**src/rtl/hier_node_dispatch.sv**
```systemverilog
// Hierarchy node: fans one parent command out to NUM_CHILDREN channels (broadcast or sequential)
// and returns the aggregated per-child error status. Optional phase timeout: HIER_NODE_TIMEOUT_EN.
module hier_node_dispatch #(
    parameter int NUM_CHILDREN = 15,
    parameter int DATA_W       = 16,
    parameter int TIMEOUT_CYC  = 255
) (
    input  logic                    clk,
    input  logic                    rst_n,
    input  logic                    req_valid,
    output logic                    req_ready,
    input  logic [DATA_W-1:0]       req_data,
    input  logic                    req_mode,
    input  logic [NUM_CHILDREN-1:0] req_mask,
    output logic                    rsp_valid,
    input  logic                    rsp_ready,
    output logic [NUM_CHILDREN-1:0] rsp_status,
    output logic                    rsp_err,
    output logic                    rsp_timeout,
    output logic [NUM_CHILDREN-1:0] child_valid,
    output logic [DATA_W-1:0]       child_data,
    input  logic [NUM_CHILDREN-1:0] child_ack,
    input  logic [NUM_CHILDREN-1:0] child_err
);
    localparam int IDX_W = (NUM_CHILDREN > 1) ? $clog2(NUM_CHILDREN) : 1;

    typedef enum logic [1:0] {IDLE, BCAST, SEQ, RESP} state_t;

    typedef struct packed {
        logic [DATA_W-1:0]       data;
        logic [NUM_CHILDREN-1:0] mask;
    } cmd_t;

    state_t                  state, state_n;
    cmd_t                    cmd_q, cmd_n;
    logic [NUM_CHILDREN-1:0] pend_q, pend_n, stat_q, stat_n;
    logic [NUM_CHILDREN-1:0] sel, hit, above;
    logic [IDX_W-1:0]        idx_q, idx_n, first_idx, next_idx;
    logic                    next_found;

`ifdef HIER_NODE_TIMEOUT_EN
    localparam int CNT_W = $clog2(TIMEOUT_CYC + 1);
    logic [CNT_W-1:0] cnt_q, cnt_n;
    logic             tout_q, tout_n;
`endif

    assign sel = NUM_CHILDREN'(1) << idx_q;

    // Lowest requested child, and next enabled child strictly above the current index.
    always_comb begin
        first_idx  = '0;
        next_idx   = '0;
        next_found = 1'b0;
        above      = '0;
        for (int i = NUM_CHILDREN - 1; i >= 0; i--) begin
            if (req_mask[i]) first_idx = IDX_W'(i);
            if (IDX_W'(i) > idx_q) begin
                above[i] = 1'b1;
                if (cmd_q.mask[i]) begin
                    next_idx   = IDX_W'(i);
                    next_found = 1'b1;
                end
            end
        end
    end

    always_comb begin
        child_valid = '0;
        case (state)
            BCAST:   child_valid = pend_q;
            SEQ:     child_valid = sel;
            default: child_valid = '0;
        endcase
    end

    // Acks only count while the matching valid is high.
    assign hit = child_ack & child_valid;

    always_comb begin
        state_n   = state;
        cmd_n     = cmd_q;
        pend_n    = pend_q;
        stat_n    = stat_q;
        idx_n     = idx_q;
        req_ready = 1'b0;
        rsp_valid = 1'b0;
`ifdef HIER_NODE_TIMEOUT_EN
        cnt_n     = cnt_q;
        tout_n    = tout_q;
`endif
        case (state)
            IDLE: begin
                req_ready = 1'b1;
                if (req_valid) begin
                    cmd_n  = '{data: req_data, mask: req_mask};
                    pend_n = req_mask;
                    stat_n = '0;
                    idx_n  = first_idx;
`ifdef HIER_NODE_TIMEOUT_EN
                    cnt_n  = CNT_W'(1);
                    tout_n = 1'b0;
`endif
                    if (req_mask == '0) state_n = RESP;
                    else if (req_mode)  state_n = SEQ;
                    else                state_n = BCAST;
                end
            end
            BCAST: begin
                pend_n = pend_q & ~hit;
                stat_n = stat_q | (hit & child_err);
                if (pend_n == '0) state_n = RESP;
`ifdef HIER_NODE_TIMEOUT_EN
                else if (cnt_q == CNT_W'(TIMEOUT_CYC)) begin
                    stat_n  = stat_q | (hit & child_err) | pend_n;
                    tout_n  = 1'b1;
                    state_n = RESP;
                end else cnt_n = cnt_q + CNT_W'(1);
`endif
            end
            SEQ: begin
                if (|hit) begin
                    stat_n = stat_q | (hit & child_err);
                    if (next_found) idx_n = next_idx;
                    else            state_n = RESP;
`ifdef HIER_NODE_TIMEOUT_EN
                    cnt_n = CNT_W'(1);
                end else if (cnt_q == CNT_W'(TIMEOUT_CYC)) begin
                    stat_n  = stat_q | (cmd_q.mask & (above | sel));
                    tout_n  = 1'b1;
                    state_n = RESP;
                end else begin
                    cnt_n = cnt_q + CNT_W'(1);
`endif
                end
            end
            RESP: begin
                rsp_valid = 1'b1;
                if (rsp_ready) state_n = IDLE;
            end
            default: state_n = IDLE;
        endcase
    end

    always_ff @(posedge clk) begin
        if (!rst_n) begin
            state  <= IDLE;
            cmd_q  <= '0;
            pend_q <= '0;
            stat_q <= '0;
            idx_q  <= '0;
`ifdef HIER_NODE_TIMEOUT_EN
            cnt_q  <= '0;
            tout_q <= 1'b0;
`endif
        end else begin
            state  <= state_n;
            cmd_q  <= cmd_n;
            pend_q <= pend_n;
            stat_q <= stat_n;
            idx_q  <= idx_n;
`ifdef HIER_NODE_TIMEOUT_EN
            cnt_q  <= cnt_n;
            tout_q <= tout_n;
`endif
        end
    end

    assign child_data = cmd_q.data;
    assign rsp_status = (state == RESP) ? stat_q : '0;
    assign rsp_err    = |rsp_status;
`ifdef HIER_NODE_TIMEOUT_EN
    assign rsp_timeout = (state == RESP) & tout_q;
`else
    assign rsp_timeout = 1'b0;
`endif

endmodule
```
**config.mk**
```make
export PLATFORM = asap7
export DESIGN_NAME = hier_node_dispatch
export DESIGN_NICKNAME = d
export VERILOG_FILES = /design/src/rtl/hier_node_dispatch.sv
export SDC_FILE = /design/constraint.sdc
export NUM_CORES = 1
export LEC_CHECK = 0
export BUFFER_PORTS_ARGS = -buffer_cell BUFx4_ASAP7_75t_R
export CAP_MARGIN = 20
export CORE_MARGIN = 1.5
export CORE_UTILIZATION = 50
export CORNER = TC
export DETAILED_ROUTE_END_ITERATION = 10
export PLACE_DENSITY = 0.77
export SYNTH_ARGS = -nofsm -noshare
export SYNTH_HDL_FRONTEND = slang
export SYNTH_SLANG_ARGS = --single-unit
```
**constraint.sdc**
```tcl
# times in ps, capacitances in fF
create_clock -name clk -period 340 [get_ports clk]
set_input_delay 68 -clock clk [delete_from_list [all_inputs] [get_ports clk]]
set_output_delay 68 -clock clk [all_outputs]
set_load 0.5 [all_outputs]
```
==> reports/qor.txt, run 1 <==
Syn Area/Cell -> 0.112 um^2
Hold WC Path Type -> input port to flop
final routed DRC violation total -> 0
total grt overflow -> 0
number of distinct library cells after synthesis -> 41
Setup WS pre-CTS -> -29.4 ps
Root Buffer -> BUFx4
wirelength, routed -> 1940 um
Post-DRT Antenna Nets -> 0
Slew HR -> 0.698
vias in the first global route -> 5766
Yosys reg bits -> 66
outcome -> finished, violations left
ANT cells -> 0
clock latency on the worst-skew pair -> 65 ps
Overall Global Routing Usage -> 0.110
post-placement cell area -> 81.5 um^2
Max clock buf depth -> 2
fillers -> 639
Die Wd -> 14.5 um
Top Ports -> 116
RR Startpoint -> state[1]
via/cell ratio -> 7.66
Worst Hold Depth -> 2
Critical Path AT -> 421 ps
first-pass iteration count of the detailed router -> 4
Buffers on Ports -> 114
unrepaired setup endpoints after global routing -> true
filler-free cell count of the finished design -> 840
DP HPWL -> 1450 um
CTS tree -> built
WL/cell -> 2.31 um
H-Tree Depth -> 3
Final Instance Area -> 88.0 um^2
Final nets -> 817
cts bufs inserted -> 9
Primary FF master, synth -> DFFHQNx1
worst vdd ir -> 4.51 mV
YS warnings -> 1
FMAX -> 2720 MHz
Max-Cap Viols -> 0
sequential share of the synthesized area -> 0.290
Placed Cells -> 796
first-pass GRT wire length -> 2970 um
crit path capture type -> flop
Worst setup SP type -> flop
reg-to-reg setup timing slack -> -27 ps
R2R depth -> 11
share of cells above drive strength 1 -> 0.451
worst hold margin -> 39.8 ps
Final Max Tran Viols -> 0
CTS Hold Buffers Added -> 0
row count -> 42
Cell Pwr Density -> 17000 nW/um^2
reg2reg end -> state[0]
Core Box Area -> 130 um^2
Util after Layout -> 0.674
die footprint -> 211 um^2
hold endpoint -> child_data[14]
Post-Syn Nets -> 659
failing checks -> setup timing
gpl congestion -> 0.620
Post-synth ARST share -> 0
WP data required -> 393 ps
Pleak -> 91.9 nW
clk sinks -> 66
final hold vios -> 0
Setup Crit Path Kind -> flop to flop
pin count of the biggest net entering global routing -> 55
Die Span Y -> 14.5 um
min-delay src -> req_data[14]
Final WS setup -> -27.3 ps
Setup Skew -> 4.06 ps
Worst Setup SP -> state[1]
Vias -> 6435
synthesized area -> 66.4 um^2
P&R area growth vs syn -> 32.4%
Initial Utilization -> 0.509
Max FO, Critical Path -> 8
Worst-path clk slew -> 23 ps
synthesized instance count -> 593
ratio of final minimum period to clock period -> 1.08
Final setup viols -> 22
initial drt markers -> 221
Slew @ Worst Pin -> 96.5 ps
minimum clock period -> 367 ps
## layout by cell type, fill, tap and decap left out, types with 7 or more instances in the layout
master / netlist / layout
OAI21x1: 8 / 8
AO32x1: 24 / 24
BUFx6f: 6 / 22
AND3x1: 40 / 40
AO221x1: 10 / 10
NAND2x1: 27 / 25
DFFHQNx1: 66 / 64
OA21x2: 15 / 15
INVx1: 92 / 91
BUFx4f: 0 / 11
OR3x1: 27 / 27
AO21x1: 66 / 66
OA211x2: 50 / 50
AND2x2: 17 / 17
BUFx3: 8 / 77
BUFx4: 0 / 109
OR4x1: 7 / 7
NOR2x1: 23 / 23
AND4x1: 11 / 10
## where the power goes
part,switching (mW),internal (mW)
sequential,0.0427,0.339
clock,0.0867,0.137
combinational,0.413,0.477
total,0.542,0.952
## critical path, stage by stage (launching register included)
cell and delay (ps):
DFFHQNx2 66, BUFx6f 27, INVx8 10, BUFx3 17
AND3x4 34, BUFx3 21, AO221x2 27, AND4x1 31
AND4x1 32, AO21x2 26, AND5x1 41, AO21x2 18
## registers in the layout, indices dropped and copies added, names as in the netlist
register,cells
idx_q,4
cmd_q,14
stat_q,15
state,2
pend_q,15
child_data,16
## cells in the mapped netlist (all sizes together), types with 3 or more instances
cell | n | share of area
INV | 96 | 0.066
OA211 | 50 | 0.088
BUF | 66 | 0.084
OR2 | 5 | 0.0066
NAND2 | 27 | 0.036
OR3 | 27 | 0.036
AND2 | 19 | 0.027
AO21 | 68 | 0.090
OR4 | 7 | 0.011
AO32 | 24 | 0.042
OA21 | 15 | 0.023
AND4 | 13 | 0.020
AO221 | 14 | 0.032
AND3 | 42 | 0.056
NOR3 | 3 | 0.0072
NOR2 | 23 | 0.030
OAI21 | 8 | 0.014
AND5 | 3 | 0.0053
DFFHQN | 66 | 0.29
AOI21 | 3 | 0.0053
## layer usage
metal,vias up,GRT usage,wire (um)
M7,-,0,0
M6,0,0,3
M5,4,0.0289,69
M4,87,0.0479,310
M3,665,0.214,903
M2,3283,0.243,654
M1,2396,-,-
## cell families (layout without fill, tap and decap cells)
logic type | count (synthesis) | count (layout) | share of synthesized area
AO/OA/AOI/OAI | 191 | 191 | 0.318
AND/OR/NAND/NOR | 173 | 176 | 0.242
buffers and inverters | 162 | 322 | 0.149
flip-flops | 66 | 66 | 0.290
other | 1 | 1 | 0.000658
## layout make-up
class,count,area (um^2),share of cell area
Clock buffer,15,2.35,0.0267
Clock inverter,1,0.0729,0.000829
Inverter,96,4.39,0.0499
Multi-Input combinational cell,367,38.0,0.432
Sequential cell,66,19.3,0.219
Tap cell,84,2.45,0.0278
Tie cell,1,0.0437,0.000497
Timing Repair Buffer,210,21.4,0.244
## timing repair
item                                    4_1_cts  5_1_grt
setup buffers                                19        7
endpoints found under the setup margin       36       23
resized for setup                            42        7
cloned                                        2        1
pin swaps                                    32       20
## worst max-delay path by stage
stage,cells past startpoint,slack (ps),to
floorplan,10,-7,idx_q[0]
finish,11,-27,state[0]
CTS,6,-25,child_valid[12]
global placement,9,-20,idx_q[0]
detailed placement,9,-29,idx_q[0]
global route,6,-34,child_valid[12]
## metrics by stage
step	TNS, ps	power [mW]
after floorplan	-18.1	0.973
final	-395	1.49
after global placement	-83.9	1.16
after detailed placement	-131	1.17
after global routing	-534	1.53
after CTS	-288	1.45
Power figures use the tool's default switching activity.
==> inputs of run 2 (changes only) <==
--- a/config.mk
+++ b/config.mk
@@ -12,6 +12,7 @@
 export CORNER = TC
 export DETAILED_ROUTE_END_ITERATION = 10
 export PLACE_DENSITY = 0.77
+export SKIP_LAST_GASP = 1
 export SYNTH_ARGS = -nofsm -noshare
 export SYNTH_HDL_FRONTEND = slang
 export SYNTH_SLANG_ARGS = --single-unit
==> run 2 against run 1 <==
  * The flow still finishes with violations (setup timing)
  * Critical path depth unchanged
  * Sequential share of layout area up 0.066 points
  * Clock-buffer cell count unchanged
  * Critical path type unchanged
  * Register-to-register slack worse by 2 ps
  * Global-route usage about the same
  * First-iteration DRC count up 5.0%
  * Via count up 1.1%
  * Wire length up 0.57%
  * Sequential cell count unchanged
  * Setup slack worse by 2.2 ps
==> reports/qor.txt, run 2 (synthesis results as in run 1) <==
FMAX -> 2710 MHz (was 2720 MHz)
crit path capture type -> flop (unchanged)
Most Crowded Layer GR -> M2 (unchanged)
Max-Cap Viols -> 0 (unchanged)
Root Buffer -> BUFx4 (unchanged)
CP Cell Sequence -> BUFx6f, INVx8, BUFx3, AND3x4, BUFx3, AO221x2, AND4x1, AND4x1, AO21x2, AND5x1, AO21x2 (unchanged)
Critical Path Max Stage Delay -> 66 ps (about the same)
fillers -> 646 (was 639)
Max clock buf depth -> 2 (unchanged)
H-Tree Depth -> 3 (unchanged)
share of cells above drive strength 1 -> 0.450 (was 0.451)
Critical Path AT -> 423 ps (was 421 ps)
outcome -> finished, violations left (unchanged)
Sw Share -> 0.364 (was 0.363)
Worst Setup SP -> state[1] (unchanged)
clk sinks -> 66 (unchanged)
Buffers on Ports -> 114 (unchanged)
final hold vios -> 0 (unchanged)
die footprint -> 211 um^2 (unchanged)
WL/cell -> 2.33 um (was 2.31 um)
CTS Hold Buffers Added -> 0 (unchanged)
final routed DRC violation total -> 0 (unchanged)
clock latency on the worst-skew pair -> 65 ps (about the same)
Slew @ Worst Pin -> 97.0 ps (was 96.5 ps)
Overall Global Routing Usage -> 0.110 (about the same)
Die Wd -> 14.5 um (unchanged)
Initial Utilization -> 0.509 (unchanged)
Flop pwr share -> 0.256 (was 0.255)
Final nets -> 815 (was 817)
most common cell after layout, fill and taps aside -> BUFx4 (unchanged)
minimum clock period -> 370 ps (was 367 ps)
gpl congestion -> 0.620 (unchanged)
Final WS setup -> -29.5 ps (was -27.3 ps)
Pleak -> 91.4 nW (was 91.9 nW)
length of routed M3 wiring -> 907 um (was 903 um)
total negative slack -> -432 ps (was -395 ps)
WP data required -> 393 ps (about the same)
first-pass iteration count of the detailed router -> 6 (was 4)
net load switching power -> 541 uW (was 542 uW)
RR Startpoint -> state[1] (unchanged)
Max FO, Critical Path -> 8 (unchanged)
Final setup viols -> 22 (unchanged)
number of flip-flops in the largest register -> 16 (unchanged)
total grt overflow -> 0 (unchanged)
R2R depth -> 11 (unchanged)
Final Max Tran Viols -> 0 (unchanged)
reg-to-reg setup timing slack -> -30 ps (was -27 ps)
Top Ports -> 116 (unchanged)
reg2reg end -> state[0] (unchanged)
Setup Skew -> 4.39 ps (was 4.06 ps)
initial drt markers -> 232 (was 221)
end point of the critical path -> state[0] (unchanged)
clock power share -> 0.151 (was 0.150)
failing checks -> setup timing (unchanged)
global routing usage on M3 -> 0.214 (about the same)
worst vdd ir -> 4.49 mV (was 4.51 mV)
Slowest-stage cell, CP -> DFFHQNx2 (unchanged)
Cell Pwr Density -> 16900 nW/um^2 (was 17000 nW/um^2)
Comb pwr share -> 0.593 (was 0.595)
Setup Crit Path Kind -> flop to flop (unchanged)
Placed Cells -> 796 (unchanged)
wl on M2 -> 653 um (was 654 um)
Die Span Y -> 14.5 um (unchanged)
ratio of final minimum period to clock period -> 1.09 (was 1.08)
unrepaired setup endpoints after global routing -> true (unchanged)
P&R area growth vs syn -> 32.0% (was 32.4%)
most frequent cells in the layout -> BUFx4 (111), INVx1 (91), BUFx3 (77) (was BUFx4 (109), INVx1 (91), BUFx3 (77))
cts bufs inserted -> 9 (unchanged)
row count -> 42 (unchanged)
first-pass GRT wire length -> 2980 um (was 2970 um)
M4 wire len -> 317 um (was 310 um)
Core Box Area -> 130 um^2 (unchanged)
M4 usage -> 0.0480 (was 0.0479)
Hold WC Path Type -> input port to flop (unchanged)
Worst-path clk slew -> 23 ps (about the same)
vias in the first global route -> 5763 (was 5766)
GR Layer Usage M2 -> 0.245 (was 0.243)
via/cell ratio -> 7.76 (was 7.66)
filler-free cell count of the finished design -> 838 (was 840)
wirelength, routed -> 1950 um (was 1940 um)
Slew HR -> 0.697 (was 0.698)
pin count of the biggest net entering global routing -> 55 (unchanged)
ANT cells -> 0 (unchanged)
Post-DRT Antenna Nets -> 0 (unchanged)
DP HPWL -> 1450 um (unchanged)
Vias -> 6506 (was 6435)
Int Pwr -> 946 uW (was 952 uW)
CTS tree -> built (unchanged)
Worst setup SP type -> flop (unchanged)
## run 2: changes by cell type in the layout (fill, tap and decap cells not counted)
cell | previous run | this run
BUFx6f | 22 | 17
BUFx4 | 109 | 111
BUFx12f | 0 | 1
## run 2: worst min path at each step
stage                       from        endpoint  slack (ps)  depth (start not counted)
floorplan             stat_q[11]      stat_q[11]          73                          2
global placement      stat_q[12]      stat_q[12]          76                          2
detailed placement    stat_q[13]      stat_q[13]          76                          2
CTS                 req_data[14]  child_data[14]          39                          2
global route        req_data[14]  child_data[14]          36                          2
finish              req_data[14]  child_data[14]          39                          2
## run 2: power groups by stage
stage               Combinational (mW)  Sequential [mW]  Clock (mW)
floorplan                        0.589            0.384           0
global placement                 0.767            0.393           0
detailed placement               0.775            0.393           0
CTS                              0.846            0.380       0.224
global route                     0.910            0.384       0.232
finish                           0.882            0.381       0.224
## run 2: repair_timing
item	in CTS	in global routing
endpoints found under the setup margin	36	30
setup buffers	19	6
gates resized for setup	34	8
hold endpoints to repair	0	0
pin swaps	30	25
cloned	2	1
## run 2: per-stage QoR
stage	cell area (um^2)	power, mW	setup slack, ps	hold slack, ps	utilization
after global placement	81.5	1.16	-19.8	75.9	0.625
final	87.7	1.49	-29.5	39.4	0.672
after floorplan	66.4	0.973	-7.36	73.3	-
after CTS	86.8	1.45	-24.6	39.0	0.666
after detailed placement	81.5	1.17	-29.4	76.2	0.625
after global routing	87.7	1.53	-32.6	35.7	0.672
## run 2: worst max-delay path: cells and delay by family (launching register included)
kind / cells / cell delay, ps
AO/OA/AOI/OAI: 3 / 72
buffers and inverters: 4 / 76
AND/OR/NAND/NOR: 4 / 139
flip-flops: 1 / 66
## run 2: routing by layer
layer / share of wire / up-vias
M3: 0.46 / 687
M1: - / 2392
M7: 0 / -
M2: 0.33 / 3320
M4: 0.16 / 101
M5: 0.037 / 4
M6: 0 / 2
## run 2: final cells by class
type / count / area, um^2 / share of cell area
sequential: 66 / 19.3 / 0.220
tie: 1 / 0.0437 / 0.000499
clock inverter: 1 / 0.0729 / 0.000831
inverter: 96 / 4.39 / 0.0500
clock buffer: 15 / 2.35 / 0.0268
tap: 84 / 2.45 / 0.0279
timing repair buffer: 208 / 21.2 / 0.241
multi-input combinational: 367 / 38.0 / 0.433
==> inputs of run 3 (changes only) <==
--- a/config.mk
+++ b/config.mk
@@ -8,10 +8,11 @@
 export BUFFER_PORTS_ARGS = -buffer_cell BUFx4_ASAP7_75t_R
 export CAP_MARGIN = 20
 export CORE_MARGIN = 1.5
-export CORE_UTILIZATION = 50
+export CORE_UTILIZATION = 51
 export CORNER = TC
+export CTS_BUF_LIST = BUFx4_ASAP7_75t_R BUFx8_ASAP7_75t_R
 export DETAILED_ROUTE_END_ITERATION = 10
-export PLACE_DENSITY = 0.77
+export PLACE_DENSITY = 0.79
 export SKIP_LAST_GASP = 1
 export SYNTH_ARGS = -nofsm -noshare
 export SYNTH_HDL_FRONTEND = slang
==> run 3 against run 2 <==
  * The flow still finishes with violations (setup timing)
  * First-iteration DRC count up 4.3%
  * Total power down 7.3%
  * Combinational power down 3.3%
  * Via count down 2.1%
  * Hold slack better by 0.15 ps
  * Setup slack worse by 0.34 ps
  * Register-to-register slack better by 7 ps
  * Sequential share of layout area up 0.54 points
  * Largest power group unchanged
==> reports/qor.txt, run 3 (synthesis results as in run 1) <==
outcome -> finished, violations left (unchanged)
failing checks -> setup timing (unchanged)
DP HPWL -> 1460 um (was 1450 um)
reg2reg end -> idx_q[1] (was state[0])
clk sinks -> 66 (unchanged)
Pleak -> 86.7 nW (was 91.4 nW)
hold endpoint -> child_data[4] (was child_data[14])
Vias -> 6372 (was 6506)
min-delay src -> req_data[4] (was req_data[14])
Final setup viols -> 27 (was 22)
H-Tree Depth -> 3 (unchanged)
die footprint -> 208 um^2 (was 211 um^2)
Setup Crit Path Kind -> flop to primary output (was flop to flop)
initial drt markers -> 242 (was 232)
ANT cells -> 0 (unchanged)
FMAX -> 2700 MHz (was 2710 MHz)
Post-DRT Antenna Nets -> 0 (unchanged)
Root Buffer -> BUFx4 (unchanged)
P&R area growth vs syn -> 28.7% (was 32.0%)
Initial Utilization -> 0.527 (was 0.509)
Core Box Area -> 126 um^2 (was 130 um^2)
final hold vios -> 0 (unchanged)
Final WS setup -> -29.9 ps (was -29.5 ps)
Die Wd -> 14.4 um (was 14.5 um)
first-pass GRT wire length -> 2960 um (was 2980 um)
Placed Cells -> 786 (was 796)
post-placement cell area -> 80.8 um^2 (was 81.5 um^2)
pin count of the biggest net entering global routing -> 55 (unchanged)
ratio of final minimum period to clock period -> 1.09 (about the same)
Final Instance Area -> 85.5 um^2 (was 87.7 um^2)
minimum clock period -> 370 ps (about the same)
filler-free cell count of the finished design -> 825 (was 838)
first-pass iteration count of the detailed router -> 4 (was 6)
Slowest-stage cell, CP -> DFFHQNx1 (was DFFHQNx2)
global routing usage on M3 -> 0.214 (about the same)
Max FO, Critical Path -> 8 (unchanged)
GR Layer Usage M2 -> 0.238 (was 0.245)
Setup WS pre-CTS -> -21.9 ps (was -29.4 ps)
cts bufs inserted -> 9 (unchanged)
total grt overflow -> 0 (unchanged)
final routed DRC violation total -> 0 (unchanged)
Die Span Y -> 14.4 um (was 14.5 um)
gpl congestion -> 0.599 (was 0.620)
Final nets -> 804 (was 815)
WL/cell -> 2.33 um (about the same)
share of cells above drive strength 1 -> 0.440 (was 0.450)
total negative slack -> -389 ps (was -432 ps)
unrepaired setup endpoints after global routing -> true (unchanged)
Worst setup SP type -> flop (unchanged)
CP Cell Sequence -> BUFx6f, BUFx12f, OR2x6, AO21x1, AND4x1, AND4x1, INVx1, BUFx4f (was BUFx6f, INVx8, BUFx3, AND3x4, BUFx3, AO221x2, AND4x1, AND4x1, AO21x2, AND5x1, AO21x2)
vias in the first global route -> 5728 (was 5763)
via/cell ratio -> 7.72 (was 7.76)
Final Max Tran Viols -> 0 (unchanged)
CP most frequent cell -> AND4x1
Critical Path AT -> 302 ps (was 423 ps)
Most Crowded Layer GR -> M2 (unchanged)
number of flip-flops in the largest register -> 16 (unchanged)
most frequent cells in the layout -> BUFx4 (117), INVx1 (91), BUFx3 (70) (was BUFx4 (111), INVx1 (91), BUFx3 (77))
Setup Skew -> 5.28 ps (was 4.39 ps)
clock latency on the worst-skew pair -> 65 ps (about the same)
worst vdd ir -> 4.84 mV (was 4.49 mV)
Overall Global Routing Usage -> 0.110 (about the same)
Critical Path Max Stage Delay -> 61 ps (was 66 ps)
wirelength, routed -> 1920 um (was 1950 um)
Max clock buf depth -> 2 (unchanged)
reg-to-reg setup timing slack -> -22 ps (was -30 ps)
WP data required -> 272 ps (was 393 ps)
Worst Hold Depth -> 2 (unchanged)
RR Startpoint -> state[0] (was state[1])
post-layout power -> 1.38 mW (was 1.49 mW)
crit path capture type -> primary output (was flop)
R2R depth -> 12 (was 11)
CTS Hold Buffers Added -> 0 (unchanged)
CTS tree -> built (unchanged)
Cell Pwr Density -> 16100 nW/um^2 (was 16900 nW/um^2)
M4 usage -> 0.0507 (was 0.0480)
Hold WC Path Type -> input port to flop (unchanged)
Slew @ Worst Pin -> 93.3 ps (was 97.0 ps)
Max-Cap Viols -> 0 (unchanged)
row count -> 41 (was 42)
Buffers on Ports -> 114 (unchanged)
Slew HR -> 0.708 (was 0.697)
Top Ports -> 116 (unchanged)
Worst-path clk slew -> 26 ps (was 23 ps)
most common cell after layout, fill and taps aside -> BUFx4 (unchanged)
-- run 3: cell types whose count changed in the layout (fill, tap and decap cells not counted), moves of 2 or more --
cell / change
BUFx3: -7
BUFx4: +6
BUFx4f: -6
BUFx6f: -5
INVx2: +4
INVx4: +3
BUFx10: -2
BUFx2: -2
BUFx24: -2
DFFHQNx1: +2
DFFHQNx2: -2
INVx3: -2
-- run 3: per-stage QoR --
stage	hold WS [ps]	util
floorplan	73.3	-
global placement	75.2	0.640
detailed placement	75.0	0.640
CTS	38.0	0.674
global route	34.3	0.678
finish	39.5	0.678
-- run 3: where the power goes --
group / internal (mW) / switching (mW)
Clock: 0.0554 / 0.0924
Sequential: 0.338 / 0.0400
Combinational: 0.451 / 0.401
-- run 3: how the worst max path moves through the flow --
stage | endpoint | from | slack [ps]
after global routing | rsp_err | state[1] | -39
after global placement | idx_q[0] | idx_q[1] | -14
after CTS | rsp_err | state[1] | -28
final | rsp_err | state[1] | -30
after floorplan | idx_q[0] | idx_q[0] | -7
after detailed placement | idx_q[0] | idx_q[1] | -22
-- run 3: layout make-up --
cell class              instances  area [um^2]
fillers                       648         40.6
multi-input cells             368         38.0
repair buffers                196         19.7
flip-flops and latches         66         19.2
inverters                      96         4.40
well taps                      82         2.39
clock buffers                   9        0.919
clock inverters                 7        0.729
tie cells                       1       0.0437
-- run 3: worst max-delay path, delay by kind of cell, from the launching register on --
kind / cells / cell delay [ps]
flops: 1 / 61
compound gates: 1 / 17
simple gates: 3 / 83
buf+inv: 4 / 73
-- run 3: repair_timing --
action,CTS,global route
setup buffers,15,4
endpoints found under the setup margin,37,29
pin swaps,16,8
gates resized for setup,24,1
cloned,3,1
-- run 3: routing by layer --
metal,wire length [um],vias to the layer above
M1,-,2371
M2,628,3258
M3,886,636
M4,317,104
M5,86,3
M6,1,0
M7,0,-
